$ cat src/rtl/keypad_pkg.sv
// Shared types and constants for the 4x4 hex keypad encoder.
//   key_code_t    : 4-bit key code {row[1:0], col[1:0]}
//   kp_state_t    : press/release debounce FSM states
//   first_low_col : index of the lowest active-low column in a 4-bit sample
package keypad_pkg;

    localparam int NUM_ROWS = 4;
    localparam int NUM_COLS = 4;

    typedef logic [3:0] key_code_t;

    typedef enum logic [1:0] {
        IDLE       = 2'd0,
        DEBOUNCE   = 2'd1,
        PRESSED    = 2'd2,
        RELEASE_DB = 2'd3
    } kp_state_t;

    // Lowest column index wins when several columns are low at once.
    function automatic logic [1:0] first_low_col(input logic [NUM_COLS-1:0] cols);
        logic [1:0] idx;
        idx = 2'd0;
        for (int c = NUM_COLS - 1; c >= 0; c--) begin
            if (!cols[c]) idx = 2'(c);
        end
        return idx;
    endfunction

endpackage

$ cat src/rtl/keypad_col_sync.sv
// Two-flop synchronizer for the asynchronous, active-low keypad columns.
// Resets to all-ones, which reads as "no column pulled low".
//   clk   : sampling clock
//   rst_n : asynchronous active-low reset
//   d_i   : raw column inputs
//   q_o   : synchronized column inputs
module keypad_col_sync
    import keypad_pkg::*;
(
    input  logic                clk,
    input  logic                rst_n,
    input  logic [NUM_COLS-1:0] d_i,
    output logic [NUM_COLS-1:0] q_o
);

    logic [NUM_COLS-1:0] meta_q;
    logic [NUM_COLS-1:0] sync_q;

    always_ff @(posedge clk or negedge rst_n) begin
        if (!rst_n) begin
            meta_q <= '1;
            sync_q <= '1;
        end else begin
            meta_q <= d_i;
            sync_q <= meta_q;
        end
    end

    assign q_o = sync_q;

endmodule

$ cat src/rtl/hex_keypad_encoder.sv
// 4x4 hex keypad scanner / debouncer / encoder with a valid-ack output.
// Rows are driven low one at a time for SCAN_DIV clocks each; synchronized
// columns are sampled on the last clock of each row. A full 4-row scan yields
// (hit, lowest {row,col}); the FSM below debounces press and release over
// DEBOUNCE_SCANS identical scans and reports one code per press.
//
// Ports:
//   clk, rst_n : clock, asynchronous active-low reset
//   enable     : 1 = scanning; 0 = rows released, scan logic held at reset
//   col_in     : keypad columns, active-low, asynchronous
//   row_out    : keypad rows, active-low one-hot
//   key_code   : reported key code, stable while key_valid=1
//   key_valid  : report pending until key_ack
//   key_ack    : consumer accept, honoured only while key_valid=1
//   key_held   : reported key still physically down
//   overrun    : sticky flag for a press dropped while a report was pending
//
// Build option: KEYPAD_OVERRUN_EN enables the overrun flag; without it the
// flag is tied low and dropped presses are silently discarded.
//
// state      | meaning
// IDLE       | no key down, waiting for a hit
// DEBOUNCE   | candidate seen, counting identical scans
// PRESSED    | key reported (or dropped), still down
// RELEASE_DB | key appears released, counting empty scans
module hex_keypad_encoder
    import keypad_pkg::*;
#(
    parameter int SCAN_DIV       = 1000,
    parameter int DEBOUNCE_SCANS = 4
) (
    input  logic                clk,
    input  logic                rst_n,
    input  logic                enable,
    input  logic [NUM_COLS-1:0] col_in,
    output logic [NUM_ROWS-1:0] row_out,
    output key_code_t           key_code,
    output logic                key_valid,
    input  logic                key_ack,
    output logic                key_held,
    output logic                overrun
);

    localparam int DIV_W = $clog2(SCAN_DIV);
    localparam int CNT_W = $clog2(DEBOUNCE_SCANS + 1);
    localparam logic [DIV_W-1:0] DIV_LAST = DIV_W'(SCAN_DIV - 1);
    localparam logic [CNT_W-1:0] CNT_DONE = CNT_W'(DEBOUNCE_SCANS);

    logic [NUM_COLS-1:0] col_sync;

    logic [DIV_W-1:0] div_q, div_d;
    logic [1:0]       row_q, row_d;
    logic             hit_acc_q, hit_acc_d;
    key_code_t        code_acc_q, code_acc_d;
    kp_state_t        state_q, state_d;
    logic [CNT_W-1:0] cnt_q, cnt_d;
    key_code_t        cand_q, cand_d;
    key_code_t        key_code_q, key_code_d;
    logic             key_valid_q, key_valid_d;

    logic      row_last;
    logic      scan_end;
    logic      row_hit;
    key_code_t row_code;
    logic      scan_hit;
    key_code_t scan_code;
    logic      report;
    logic      report_drop;

    keypad_col_sync u_col_sync (
        .clk   (clk),
        .rst_n (rst_n),
        .d_i   (col_in),
        .q_o   (col_sync)
    );

    // Scan result for the current row folded into the running scan result.
    // Rows come in ascending order, so the first hit of a scan is the lowest code.
    always_comb begin
        row_last  = (div_q == DIV_LAST);
        scan_end  = row_last && (row_q == 2'(NUM_ROWS - 1));
        row_hit   = ~&col_sync;
        row_code  = {row_q, first_low_col(col_sync)};
        scan_hit  = hit_acc_q | row_hit;
        scan_code = hit_acc_q ? code_acc_q : row_code;
    end

    always_comb begin
        div_d      = div_q;
        row_d      = row_q;
        hit_acc_d  = hit_acc_q;
        code_acc_d = code_acc_q;
        if (!enable) begin
            div_d      = '0;
            row_d      = '0;
            hit_acc_d  = 1'b0;
            code_acc_d = '0;
        end else if (row_last) begin
            div_d = '0;
            row_d = row_q + 2'd1;
            if (scan_end) begin
                hit_acc_d  = 1'b0;
                code_acc_d = '0;
            end else begin
                hit_acc_d  = scan_hit;
                code_acc_d = scan_code;
            end
        end else begin
            div_d = div_q + 1'b1;
        end
    end

    always_comb begin
        state_d = state_q;
        cnt_d   = cnt_q;
        cand_d  = cand_q;
        report  = 1'b0;
        if (!enable) begin
            state_d = IDLE;
            cnt_d   = '0;
            cand_d  = '0;
        end else if (scan_end) begin
            unique case (state_q)
                IDLE: begin
                    if (scan_hit) begin
                        cand_d = scan_code;
                        if (DEBOUNCE_SCANS == 1) begin
                            state_d = PRESSED;
                            cnt_d   = '0;
                            report  = 1'b1;
                        end else begin
                            state_d = DEBOUNCE;
                            cnt_d   = CNT_W'(1);
                        end
                    end
                end
                DEBOUNCE: begin
                    if (!scan_hit) begin
                        state_d = IDLE;
                        cnt_d   = '0;
                    end else if (scan_code != cand_q) begin
                        cand_d = scan_code;
                        cnt_d  = CNT_W'(1);
                    end else if (cnt_q + CNT_W'(1) == CNT_DONE) begin
                        state_d = PRESSED;
                        cnt_d   = '0;
                        report  = 1'b1;
                    end else begin
                        cnt_d = cnt_q + CNT_W'(1);
                    end
                end
                PRESSED: begin
                    if (!scan_hit) begin
                        if (DEBOUNCE_SCANS == 1) begin
                            state_d = IDLE;
                            cnt_d   = '0;
                        end else begin
                            state_d = RELEASE_DB;
                            cnt_d   = CNT_W'(1);
                        end
                    end
                end
                RELEASE_DB: begin
                    if (scan_hit) begin
                        state_d = PRESSED;
                        cnt_d   = '0;
                    end else if (cnt_q + CNT_W'(1) == CNT_DONE) begin
                        state_d = IDLE;
                        cnt_d   = '0;
                    end else begin
                        cnt_d = cnt_q + CNT_W'(1);
                    end
                end
                default: begin
                    state_d = IDLE;
                    cnt_d   = '0;
                end
            endcase
        end
    end

    // A same-edge ack frees the output slot, so a report on that edge loads.
    always_comb begin
        key_code_d  = key_code_q;
        key_valid_d = key_valid_q;
        report_drop = 1'b0;
        if (key_ack && key_valid_q) key_valid_d = 1'b0;
        if (report) begin
            if (!key_valid_q || key_ack) begin
                key_code_d  = scan_code;
                key_valid_d = 1'b1;
            end else begin
                report_drop = 1'b1;
            end
        end
    end

    always_ff @(posedge clk or negedge rst_n) begin
        if (!rst_n) begin
            div_q       <= '0;
            row_q       <= '0;
            hit_acc_q   <= 1'b0;
            code_acc_q  <= '0;
            state_q     <= IDLE;
            cnt_q       <= '0;
            cand_q      <= '0;
            key_code_q  <= '0;
            key_valid_q <= 1'b0;
        end else begin
            div_q       <= div_d;
            row_q       <= row_d;
            hit_acc_q   <= hit_acc_d;
            code_acc_q  <= code_acc_d;
            state_q     <= state_d;
            cnt_q       <= cnt_d;
            cand_q      <= cand_d;
            key_code_q  <= key_code_d;
            key_valid_q <= key_valid_d;
        end
    end

`ifdef KEYPAD_OVERRUN_EN
    logic overrun_q, overrun_d;

    always_comb begin
        overrun_d = overrun_q;
        if (key_ack && key_valid_q) overrun_d = 1'b0;
        if (report_drop) overrun_d = 1'b1;
    end

    always_ff @(posedge clk or negedge rst_n) begin
        if (!rst_n) overrun_q <= 1'b0;
        else        overrun_q <= overrun_d;
    end

    assign overrun = overrun_q;
`else
    logic unused_drop;
    assign unused_drop = report_drop;
    assign overrun     = 1'b0;
`endif

    assign row_out   = enable ? ~(4'b0001 << row_q) : 4'hF;
    assign key_code  = key_code_q;
    assign key_valid = key_valid_q;
    assign key_held  = enable && ((state_q == PRESSED) || (state_q == RELEASE_DB));

endmodule

$ cat config.mk
export PLATFORM = asap7
export DESIGN_NAME = hex_keypad_encoder
export DESIGN_NICKNAME = d
export VERILOG_FILES = /design/src/rtl/keypad_pkg.sv /design/src/rtl/keypad_col_sync.sv /design/src/rtl/hex_keypad_encoder.sv
export SDC_FILE = /design/constraint.sdc
export NUM_CORES = 1
export LEC_CHECK = 0
export BUFFER_PORTS_ARGS = -buffer_cell BUFx2_ASAP7_75t_R
export CAP_MARGIN = 20
export CELL_PAD_IN_SITES_DETAIL_PLACEMENT = 0
export CELL_PAD_IN_SITES_GLOBAL_PLACEMENT = 1
export CORE_UTILIZATION = 44
export CORNER = BC
export DETAILED_ROUTE_END_ITERATION = 16
export GPL_ROUTABILITY_DRIVEN = 0
export PLACE_DENSITY_LB_ADDON = 0.1
export SETUP_SLACK_MARGIN = 40.0
export SYNTH_ARGS = -nofsm -noshare
export SYNTH_HDL_FRONTEND = slang
export SYNTH_SLANG_ARGS = --single-unit
export TNS_END_PERCENT = 20
$ cat constraint.sdc
# times in ps, capacitances in fF
create_clock -name clk -period 200 [get_ports clk]
set_clock_uncertainty 5 [all_clocks]
set_input_delay 0 -clock clk [delete_from_list [all_inputs] [get_ports clk]]
set_output_delay 0 -clock clk [all_outputs]
set_load 2 [all_outputs]
==> results of run 1 <==
==> cells in the mapped netlist, types with 2 or more instances <==
master / n
DFFASRHQNx1: 39
INVx1: 24
OR3x1: 16
NAND2x1: 13
AND3x1: 12
AND2x2: 10
NOR2x1: 9
OAI22x1: 9
AND4x1: 8
OR2x2: 8
OR4x1: 8
AOI21x1: 6
OA21x2: 6
BUFx2: 5
XOR2x2: 5
AO21x1: 4
OAI21x1: 3
AO31x2: 2
BUFx3: 2
NOR3x1: 2
OA211x2: 2
OA31x2: 2
XNOR2x2: 2
==> per-layer routing <==
metal	track usage, %	vias up	routed length (µm)
M1	-	936	-
M2	14.8	1308	226
M3	15.3	71	317
M4	2.17	14	34
M5	1.45	0	10
M6	0	0	0
M7	0	-	0
==> layout make-up <==
cell class | count | area (µm²) | area share, %
Multi-Input combinational cell | 136 | 15.2 | 35.5
Sequential cell | 39 | 14.8 | 34.5
Timing Repair Buffer | 90 | 7.46 | 17.4
Tap cell | 62 | 1.81 | 4.22
Tie cell | 40 | 1.75 | 4.09
Inverter | 25 | 1.14 | 2.66
Clock buffer | 5 | 0.365 | 0.851
Clock inverter | 3 | 0.277 | 0.647
Timing Repair inverter | 1 | 0.0437 | 0.102
==> flip-flops by register name, indices dropped and copies added, names as in the netlist <==
name and flops:
u_col_sync.meta_q 4, code_acc_q 4, div_q 10, key_valid 1, hit_acc_q 1, cand_q 4
cnt_q 3, row_q 2, state_q 2, key_code 4, u_col_sync.q_o 4
==> power by group through the flow <==
stage / Combinational, mW / Sequential, mW / Clock [mW]
finish: 0.203 / 0.217 / 0.157
global route: 0.213 / 0.218 / 0.168
CTS: 0.196 / 0.217 / 0.160
detailed placement: 0.180 / 0.223 / 0
global placement: 0.179 / 0.223 / 0
floorplan: 0.131 / 0.222 / 0
==> critical path, cell delays in order, from the launching register on <==
cell and delay, ps:
DFFASRHQNx1 46, BUFx6f 17, BUFx3 14, OR2x2 17
OA211x2 31, NOR3x2 13, BUFx6f 17, AND3x1 18
AO32x1 17
==> kinds of logic (layout without fill, tap and decap cells) <==
group                  after synthesis  count (layout)  synth area share, %
buffers and inverters               33             124                 5.72
XOR/XNOR                             7               7                 3.55
other                                2              40                0.277
AO/OA/AOI/OAI                       37              37                 15.7
flip-flops                          39              39                 46.8
AND/OR/NAND/NOR                     92              92                 28.0
==> what timing repair did <==
| item | CTS | global route |
|---|---|---|
| resized for setup | 9 | 2 |
| setup buffers | 4 | 3 |
| endpoints found under the hold margin | 54 | 0 |
| pin swaps | 16 | 7 |
| hold buffers | 29 | 0 |
| gates cloned | 1 | 0 |
| setup endpoints to repair | 29 | 31 |
==> worst paths after layout <==
path / cells past startpoint / slack (ps) / start / to
worst max-delay path: 8 / -11 / hit_acc_q$_DFFE_PN0P_ / key_valid$_DFF_PN0_
worst min-delay path: 5 / 1 / rst_n / state_q[0]$_DFFE_PN0P_
worst max register to register: 8 / -11 / hit_acc_q$_DFFE_PN0P_ / key_valid$_DFF_PN0_
worst min register to register: 1 / 27 / u_col_sync.meta_q[2]$_DFF_PN1_ / u_col_sync.q_o[2]$_DFF_PN1_
max in group asynchronous: 5 / 141 / rst_n / u_col_sync.meta_q[3]$_DFF_PN1_
min in group clk: 6 / 4 / key_ack / key_valid$_DFF_PN0_
==> flow_metrics.tcl, run 1 <==
set metrics [dict create \
    leakagePower_nw 24.4 \
    yosysUniqueCellTypes 36 \
    track_usage_pct 6.98 \
    synth_area_um2 31.6 \
    area_growth_pct 35.6 \
    vias_per_cell 5.81 \
    cts_root_buf "BUFx2" \
    routedWlPerCell_um 1.47 \
    io_buffers 17 \
    place_ws_ps -13.5 \
    synth.area.top_cells "DFFASRHQNx1 47%, OR3x1 4.4%, OAI22x1 4.2%" \
    num_vias 2329 \
    seq_power_share_pct 37.6 \
    clock_sinks 39 \
    async_flop_share_pct 100 \
    dp_cells 356 \
    synth.top_cell.area_share_pct 46.8 \
    synth_top_area_cell "DFFASRHQNx1" \
    hpwl_um 441 \
    final_cell_mix "49 x BUFx2, 42 x BUFx3, 39 x DFFASRHQNx1, 39 x TIEHIx1, 24 x INVx1" \
    final_cells 401 \
    design_area_um2 42.8 \
    holdWs_ps 1.07 \
    start_kind "register" \
    clkPwrFrac_pct 27.2 \
    first_iter_violations 43 \
    cp_max_fo 9 \
    swShare_pct 39.2 \
    arrival_ps 233 \
    num_rows 31 \
    final-max-slew-violation-count 0 \
    die_area_um2 110 \
    fin_nets 346 \
    worst_pin_slew_ps 75.5 \
    io_pins 19 \
    fin_util_pct 60.7 \
    coreArea_um2 70.5 \
    grt_max_degree 21 \
    synth_ff_type "DFFASRHQNx1" \
    p_per_area_mw_per_mm2 13500 \
    period_share_pct 105 \
    syn_area_per_cell_um2 0.150 \
    fillers 399 \
    grt_pass1_wl_um 996 \
    layout_setup_ws_ps -10.8 \
    max_slew_margin_pct 76.4 \
    comb_power_share_pct 35.2 \
    netlist_instances 210 \
    cts_made_buffers 5 \
    critical_path_required_ps 222 \
    n_antenna_cell 0 \
    yosysSeqAreaShare_pct 46.8 \
    fin_setup_tns_ps -126 \
    antenna_left 0 \
    fp.dieH_um 10.5 \
    setup_violations 16 \
    clk-insertion-delay-late_ps 41 \
    synth-seq-cells 39 \
    globalRoute.totalOverflow 0 \
    totalPowerFinal_mw 0.576 \
    layout_commonest_cell "BUFx2" \
    drt_first_pass_iters 4 \
    cap_violations 0 \
    drt_wl_total_um 589 \
    start_util_pct 44.8 \
    drive_gt1_share_pct 43.4 \
    p_sw_mw 0.226 \
    p_int_mw 0.350 \
    outcome "finished with violations" \
    post-route-drc-count 0 \
    rsz0062_at_grt "true" \
    clockBufferDepth 2 \
    clk_pin_slew_ps 29 \
    ir_drop_uv 2900 \
    violations "setup timing" \
    critical_path_class "register to register" \
    hold_viol 0 \
    place_area_um2 38.9 \
    hp-class "input pin to asynchronous set/reset pin" \
    max_clock_freq_mhz 4740 \
    grt_pass1_vias 2229 \
    end_kind "register" \
    htreeDepth 2 \
    cts_tree "built" \
    yosys_warnings 1 \
    min_period_ps 211 \
    die_x_um 10.5 \
]
Power figures use the tool's default switching activity.
==> run 2, diff against run 1 <==
--- a/config.mk
+++ b/config.mk
@@ -13,6 +13,7 @@
 export CORNER = BC
 export DETAILED_ROUTE_END_ITERATION = 16
 export GPL_ROUTABILITY_DRIVEN = 0
+export GPL_TIMING_DRIVEN = 0
 export PLACE_DENSITY_LB_ADDON = 0.1
 export SETUP_SLACK_MARGIN = 40.0
 export SYNTH_ARGS = -nofsm -noshare
==> run 2 against run 1 <==
  * The run still ends with setup timing unresolved
  * Utilization fell by 0.64 points
  * Count of clock-buffer cells in the layout rose by 1
  * Worst hold slack improved by 1.9 ps
  * Total power fell by 0.30%
  * Sequential cell count did not move
  * Fmax fell by 2.5%
  * Critical path type unchanged
  * Largest cell class unchanged
==> flow_metrics.tcl, run 2 (synthesis results as in run 1) <==
set metrics [dict create \
    cts_made_buffers 5 \
    fp.dieH_um 10.5 \
    ir_drop_uv 3070 \
    n_antenna_cell 0 \
    die_area_um2 110 \
    cts_root_buf "BUFx2" \
    highest_layer "M5" \
    post-route-drc-count 0 \
    fin_setup_tns_ps -235 \
    worstPathCellList "OR3x1 -> OR5x1 -> OA21x2 -> OR3x2 -> OA21x2 -> AOI21x1" \
    p_per_area_mw_per_mm2 13600 \
    final-max-slew-violation-count 0 \
    path_buf_inv 0 \
    routedWlPerCell_um 1.50 \
    end_kind "register" \
    routed-wl-m3_um 315 \
    min_period_ps 216 \
    max_clock_freq_mhz 4620 \
    die_x_um 10.5 \
    critical_path_class "register to register" \
    io_pins 19 \
    grt_max_degree 32 \
    cap_violations 0 \
    cts_tree "built" \
    critical_path_required_ps 221 \
    final_cells 392 \
    hp-class "input pin to register" \
    drt_first_pass_iters 3 \
    clk-insertion-delay-late_ps 40 \
    leakagePower_nw 23.6 \
    drt_wl_total_um 587 \
    start_util_pct 44.8 \
    largest_reg_flops 10 \
    first_iter_violations 18 \
    antenna_left 0 \
    path_common_cell "OA21x2" \
    clockBufferDepth 2 \
    slowest_stage "DFFASRHQNx1" \
    clock_sinks 39 \
    layout_setup_ws_ps -16.3 \
    path_delay_family "simple AND/OR/NAND/NOR gates" \
    place_ws_ps -29.7 \
    wl_m4_um 36 \
    htreeDepth 2 \
    max_slew_margin_pct 66.7 \
    fillers 417 \
    setup_violations 21 \
    grt_pass1_vias 2287 \
    hold_viol 0 \
    track_usage_pct 7.07 \
    outcome "finished with violations" \
    area_growth_pct 34.2 \
    hpwl_um 381 \
    worst_pin_slew_ps 107 \
    drive_gt1_share_pct 43.0 \
    num_rows 31 \
    regMostFlops "div_q" \
    io_buffers 16 \
    arrival_ps 237 \
    start_kind "register" \
    grt_pass1_wl_um 1020 \
    cp_max_fo 5 \
    violations "setup timing" \
    vias_per_cell 5.88 \
    num_vias 2303 \
    slowest_delay_ps 52 \
    final_cell_mix "52 x BUFx2, 39 x DFFASRHQNx1, 39 x TIEHIx1, 30 x BUFx3, 23 x INVx1" \
    coreArea_um2 70.5 \
    clk_pin_slew_ps 29 \
    layout_commonest_cell "BUFx2" \
    fin_nets 337 \
    dp_cells 326 \
    rsz0062_at_grt "true" \
    globalRoute.totalOverflow 0 \
    m2_length_um 224 \
    holdWs_ps 2.95 \
    period_share_pct 108 \
]
[run 2: changes by cell type in the layout (fill, tap and decap cells not counted), moves of 2 or more]
| cell | change |
|---|---|
| AO21x1 | -2 |
| AO21x2 | +2 |
| BUFx2 | +3 |
| BUFx3 | -12 |
[run 2: layer usage]
metal  GRT usage (%)  vias to the layer above
M7                 0                        -
M6                 0                        0
M5              1.57                        0
M4              2.20                       14
M3              15.6                       64
M2              14.9                     1308
M1                 -                      917
[run 2: what timing repair did]
item                       in CTS  in global routing
hold buffers                   30                  0
gates resized for setup        14                  5
setup endpoints to repair      28                 31
hold endpoints to repair       65                  0
pin swaps                      31                 11
setup buffers                  26                  2
[run 2: power breakdown]
group	internal [mW]	total [mW]	switching (mW)
clock	0.0636	0.166	0.103
combinational	0.0909	0.193	0.102
sequential	0.206	0.215	0.00940
[run 2: cell type report]
| class | count | area [µm²] | share of cell area (%) |
|---|---|---|---|
| sequential | 39 | 14.8 | 34.9 |
| tap | 62 | 1.81 | 4.27 |
| timing repair buffer | 74 | 6.09 | 14.4 |
| clock buffer | 6 | 0.539 | 1.27 |
| multi-input combinational | 136 | 15.4 | 36.3 |
| clock inverter | 2 | 0.175 | 0.413 |
| buffer | 8 | 0.685 | 1.62 |
| inverter | 25 | 1.15 | 2.72 |
| tie | 40 | 1.75 | 4.13 |
[run 2: worst min-delay path: cells and delay by family]
kind / cells / cell delay [ps]
buffers and inverters: 2 / 28
and+or+nand+nor: 2 / 34
[run 2: worst paths after layout]
check	end	depth (start not counted)	start	slack, ps
max	state_q[0]$_DFFE_PN0P_	6	div_q[5]$_DFF_PN0_	-16
min	div_q[5]$_DFF_PN0_	4	enable	3
max reg2reg	state_q[0]$_DFFE_PN0P_	6	div_q[5]$_DFF_PN0_	-16
min reg2reg	u_col_sync.q_o[2]$_DFF_PN1_	1	u_col_sync.meta_q[2]$_DFF_PN1_	26
max in group asynchronous	code_acc_q[2]$_DFFE_PN0P_	5	rst_n	147
min in group asynchronous	u_col_sync.q_o[0]$_DFF_PN1_	5	rst_n	5
[run 2: through the flow]
step	area (µm²)	power [mW]	utilization, %
floorplan	33.3	0.353	-
global placement	36.2	0.377	51.4
detailed placement	36.2	0.377	51.4
CTS	42.1	0.578	59.7
global route	42.4	0.597	60.1
finish	42.4	0.575	60.1
==> run 3, diff against run 2 <==
--- a/config.mk
+++ b/config.mk
@@ -5,11 +5,11 @@
 export SDC_FILE = /design/constraint.sdc
 export NUM_CORES = 1
 export LEC_CHECK = 0
-export BUFFER_PORTS_ARGS = -buffer_cell BUFx2_ASAP7_75t_R
+export BUFFER_PORTS_ARGS = -buffer_cell BUFx4_ASAP7_75t_R
 export CAP_MARGIN = 20
 export CELL_PAD_IN_SITES_DETAIL_PLACEMENT = 0
 export CELL_PAD_IN_SITES_GLOBAL_PLACEMENT = 1
-export CORE_UTILIZATION = 44
+export CORE_UTILIZATION = 49
 export CORNER = BC
 export DETAILED_ROUTE_END_ITERATION = 16
 export GPL_ROUTABILITY_DRIVEN = 0
==> constraint.sdc (replaced) <==
# times in ps, capacitances in fF
create_clock -name clk -period 215 [get_ports clk]
set_clock_uncertainty 5 [all_clocks]
set_input_delay 0 -clock clk [delete_from_list [all_inputs] [get_ports clk]]
set_output_delay 0 -clock clk [all_outputs]
set_load 2 [all_outputs]
==> run 3 against run 2 <==
  * The run now ends clean
  * Worst setup slack better by 16 ps
  * Design area rose by 0.17%
  * Largest power group unchanged
  * Combinational power fell by 6%
  * Non-clock buffer count down 4
  * Register-to-register slack gained 16 ps
  * Cell count is 2.0% lower
  * Critical path type unchanged
  * Via count decreased by 0.48%
  * Critical path depth is 1 higher
==> flow_metrics.tcl, run 3 (synthesis results as in run 1) <==
set metrics [dict create \
    regMostFlops "div_q" \
    final-max-slew-violation-count 0 \
    post-route-drc-count 0 \
    num_rows 29 \
    final_cell_mix "39 x DFFASRHQNx1, 39 x TIEHIx1, 33 x BUFx2, 28 x BUFx3, 24 x INVx1" \
    outcome "finished, final reports clean" \
    vias_per_cell 5.97 \
    cts_tree "built" \
    timing.rr.start "div_q[1]$_DFF_PN0_" \
    cp-endpoint "div_q[9]$_DFF_PN0_" \
    start_util_pct 50.5 \
    place_ws_ps -14.8 \
    reg2reg_to "div_q[9]$_DFF_PN0_" \
    cap_violations 0 \
    max_clock_freq_mhz 4650 \
    p_per_area_mw_per_mm2 12500 \
    worstPathCellList "OR3x1 -> BUFx6f -> OR4x1 -> OR3x1 -> OR2x2 -> XOR2x2 -> AND2x4" \
    crit_start "div_q[1]$_DFF_PN0_" \
    globalRoute.totalOverflow 0 \
    routedWlPerCell_um 1.54 \
    slowest_stage "DFFASRHQNx1" \
    p_sw_mw 0.208 \
    path_buf_inv 1 \
    htreeDepth 2 \
    fin_util_pct 67.8 \
    fp.dieH_um 10.0 \
    io_pins 19 \
    path_delay_family "simple AND/OR/NAND/NOR gates" \
    critical_path_required_ps 240 \
    end_kind "register" \
    coreArea_um2 62.6 \
    io_buffers 16 \
    hp-class "input pin to asynchronous set/reset pin" \
    totalPowerFinal_mw 0.529 \
    drt_first_pass_iters 3 \
    antenna_left 0 \
    seqCellArea_um2 14.8 \
    clk-insertion-delay-late_ps 41 \
    design_area_um2 42.4 \
    dp_cells 322 \
    hold_viol 0 \
    cp_max_fo 5 \
    die_area_um2 101 \
    clock_sinks 39 \
    critical_path_class "register to register" \
    r2r_setup_slack_ps 0.06 \
    r2r_cells 7 \
    swShare_pct 39.3 \
    clk_pin_slew_ps 32 \
    drive_gt1_share_pct 42.3 \
    largest_reg_flops 10 \
    multi_input_area_um2 15.5 \
    first_iter_violations 60 \
    hpwl_um 377 \
    period_share_pct 100 \
    p_int_mw 0.321 \
    start_kind "register" \
    num_vias 2292 \
    comb_power_share_pct 34.2 \
    clockBufferDepth 2 \
    arrival_ps 240 \
    final_cells 384 \
    slowest_delay_ps 48 \
    track_usage_pct 7.75 \
    seq_power_share_pct 37.9 \
    rsz0062_at_grt "true" \
    layout_setup_ws_ps 0.0570 \
    n_antenna_cell 0 \
    path_depth 7 \
    grt_pass1_wl_um 1000 \
    path_common_cell "OR3x1" \
    grt_max_degree 40 \
    fin_nets 333 \
    fillers 329 \
    cts_root_buf "BUFx2" \
    leakagePower_nw 24.5 \
    die_x_um 10.0 \
    grt_pass1_vias 2230 \
    place_area_um2 36.6 \
    ir_drop_uv 3120 \
    worst_pin_slew_ps 133 \
    area_growth_pct 34.4 \
    max_slew_margin_pct 58.4 \
    clkPwrFrac_pct 27.9 \
    drt_wl_total_um 593 \
    setup_violations 0 \
    min_period_ps 215 \
    cts_made_buffers 5 \
]
run 3: stage by stage:
| stage | hold WS (ps) | setup TNS, ps |
|---|---|---|
| 2_1_floorplan | -30.8 | -7.80 |
| 3_3_place_gp | 1.23 | -84.9 |
| 3_5_place_dp | 1.28 | -91.1 |
| 4_1_cts | 1.32 | -4.77 |
| 5_1_grt | 0.722 | -22.9 |
| 6_report | 1.46 | 0 |
run 3: layer usage:
layer / vias to the layer above / track usage (%) / part of all wire (%) / routed length, µm
M1: 909 / - / - / -
M2: 1274 / 16.0 / 36 / 216
M3: 94 / 16.9 / 54 / 319
M4: 15 / 2.41 / 6.9 / 41
M5: 0 / 2.30 / 2.5 / 15
M6: 0 / 0 / 0 / 0
M7: - / 0 / 0 / 0
run 3: final cells by class:
cell class / count / area share [%]
Multi-Input combinational cell: 136 / 36.4
Timing Repair Buffer: 70 / 14.9
Tap cell: 58 / 3.98
Inverter: 25 / 2.65
Buffer: 8 / 1.61
Sequential cell: 39 / 34.8
Clock inverter: 3 / 0.653
Clock buffer: 5 / 0.859
Tie cell: 40 / 4.12
run 3: worst min-delay path: stages:
cell and delay (ps):
BUFx2 10, BUFx4 16, BUFx2 55
run 3: power groups by stage:
stage / clock network, mW / registers [mW] / logic (mW)
floorplan: 0 / 0.207 / 0.122
global placement: 0 / 0.208 / 0.144
detailed placement: 0 / 0.208 / 0.144
CTS: 0.149 / 0.200 / 0.179
global route: 0.157 / 0.201 / 0.189
finish: 0.147 / 0.200 / 0.181
run 3: how the worst min path moves through the flow:
| stage | start | end | slack (ps) |
|---|---|---|---|
| 6_report | rst_n | div_q[7]$_DFF_PN0_ | 1 |
| 5_1_grt | col_in[0] | u_col_sync.meta_q[0]$_DFF_PN1_ | 0.7 |
| 4_1_cts | col_in[3] | u_col_sync.meta_q[3]$_DFF_PN1_ | 1 |
| 3_5_place_dp | col_in[2] | u_col_sync.meta_q[2]$_DFF_PN1_ | 1 |
| 3_3_place_gp | col_in[2] | u_col_sync.meta_q[2]$_DFF_PN1_ | 1 |
| 2_1_floorplan | rst_n | u_col_sync.meta_q[0]$_DFF_PN1_ | -31 |
run 3: repair_timing:
| item | CTS | global route |
|---|---|---|
| hold endpoints to repair | 65 | 0 |
| pin swaps | 37 | 26 |
| resized for setup | 10 | 3 |
| endpoints found under the setup margin | 26 | 28 |
| hold buffers | 23 | 0 |
| setup buffers | 30 | 1 |
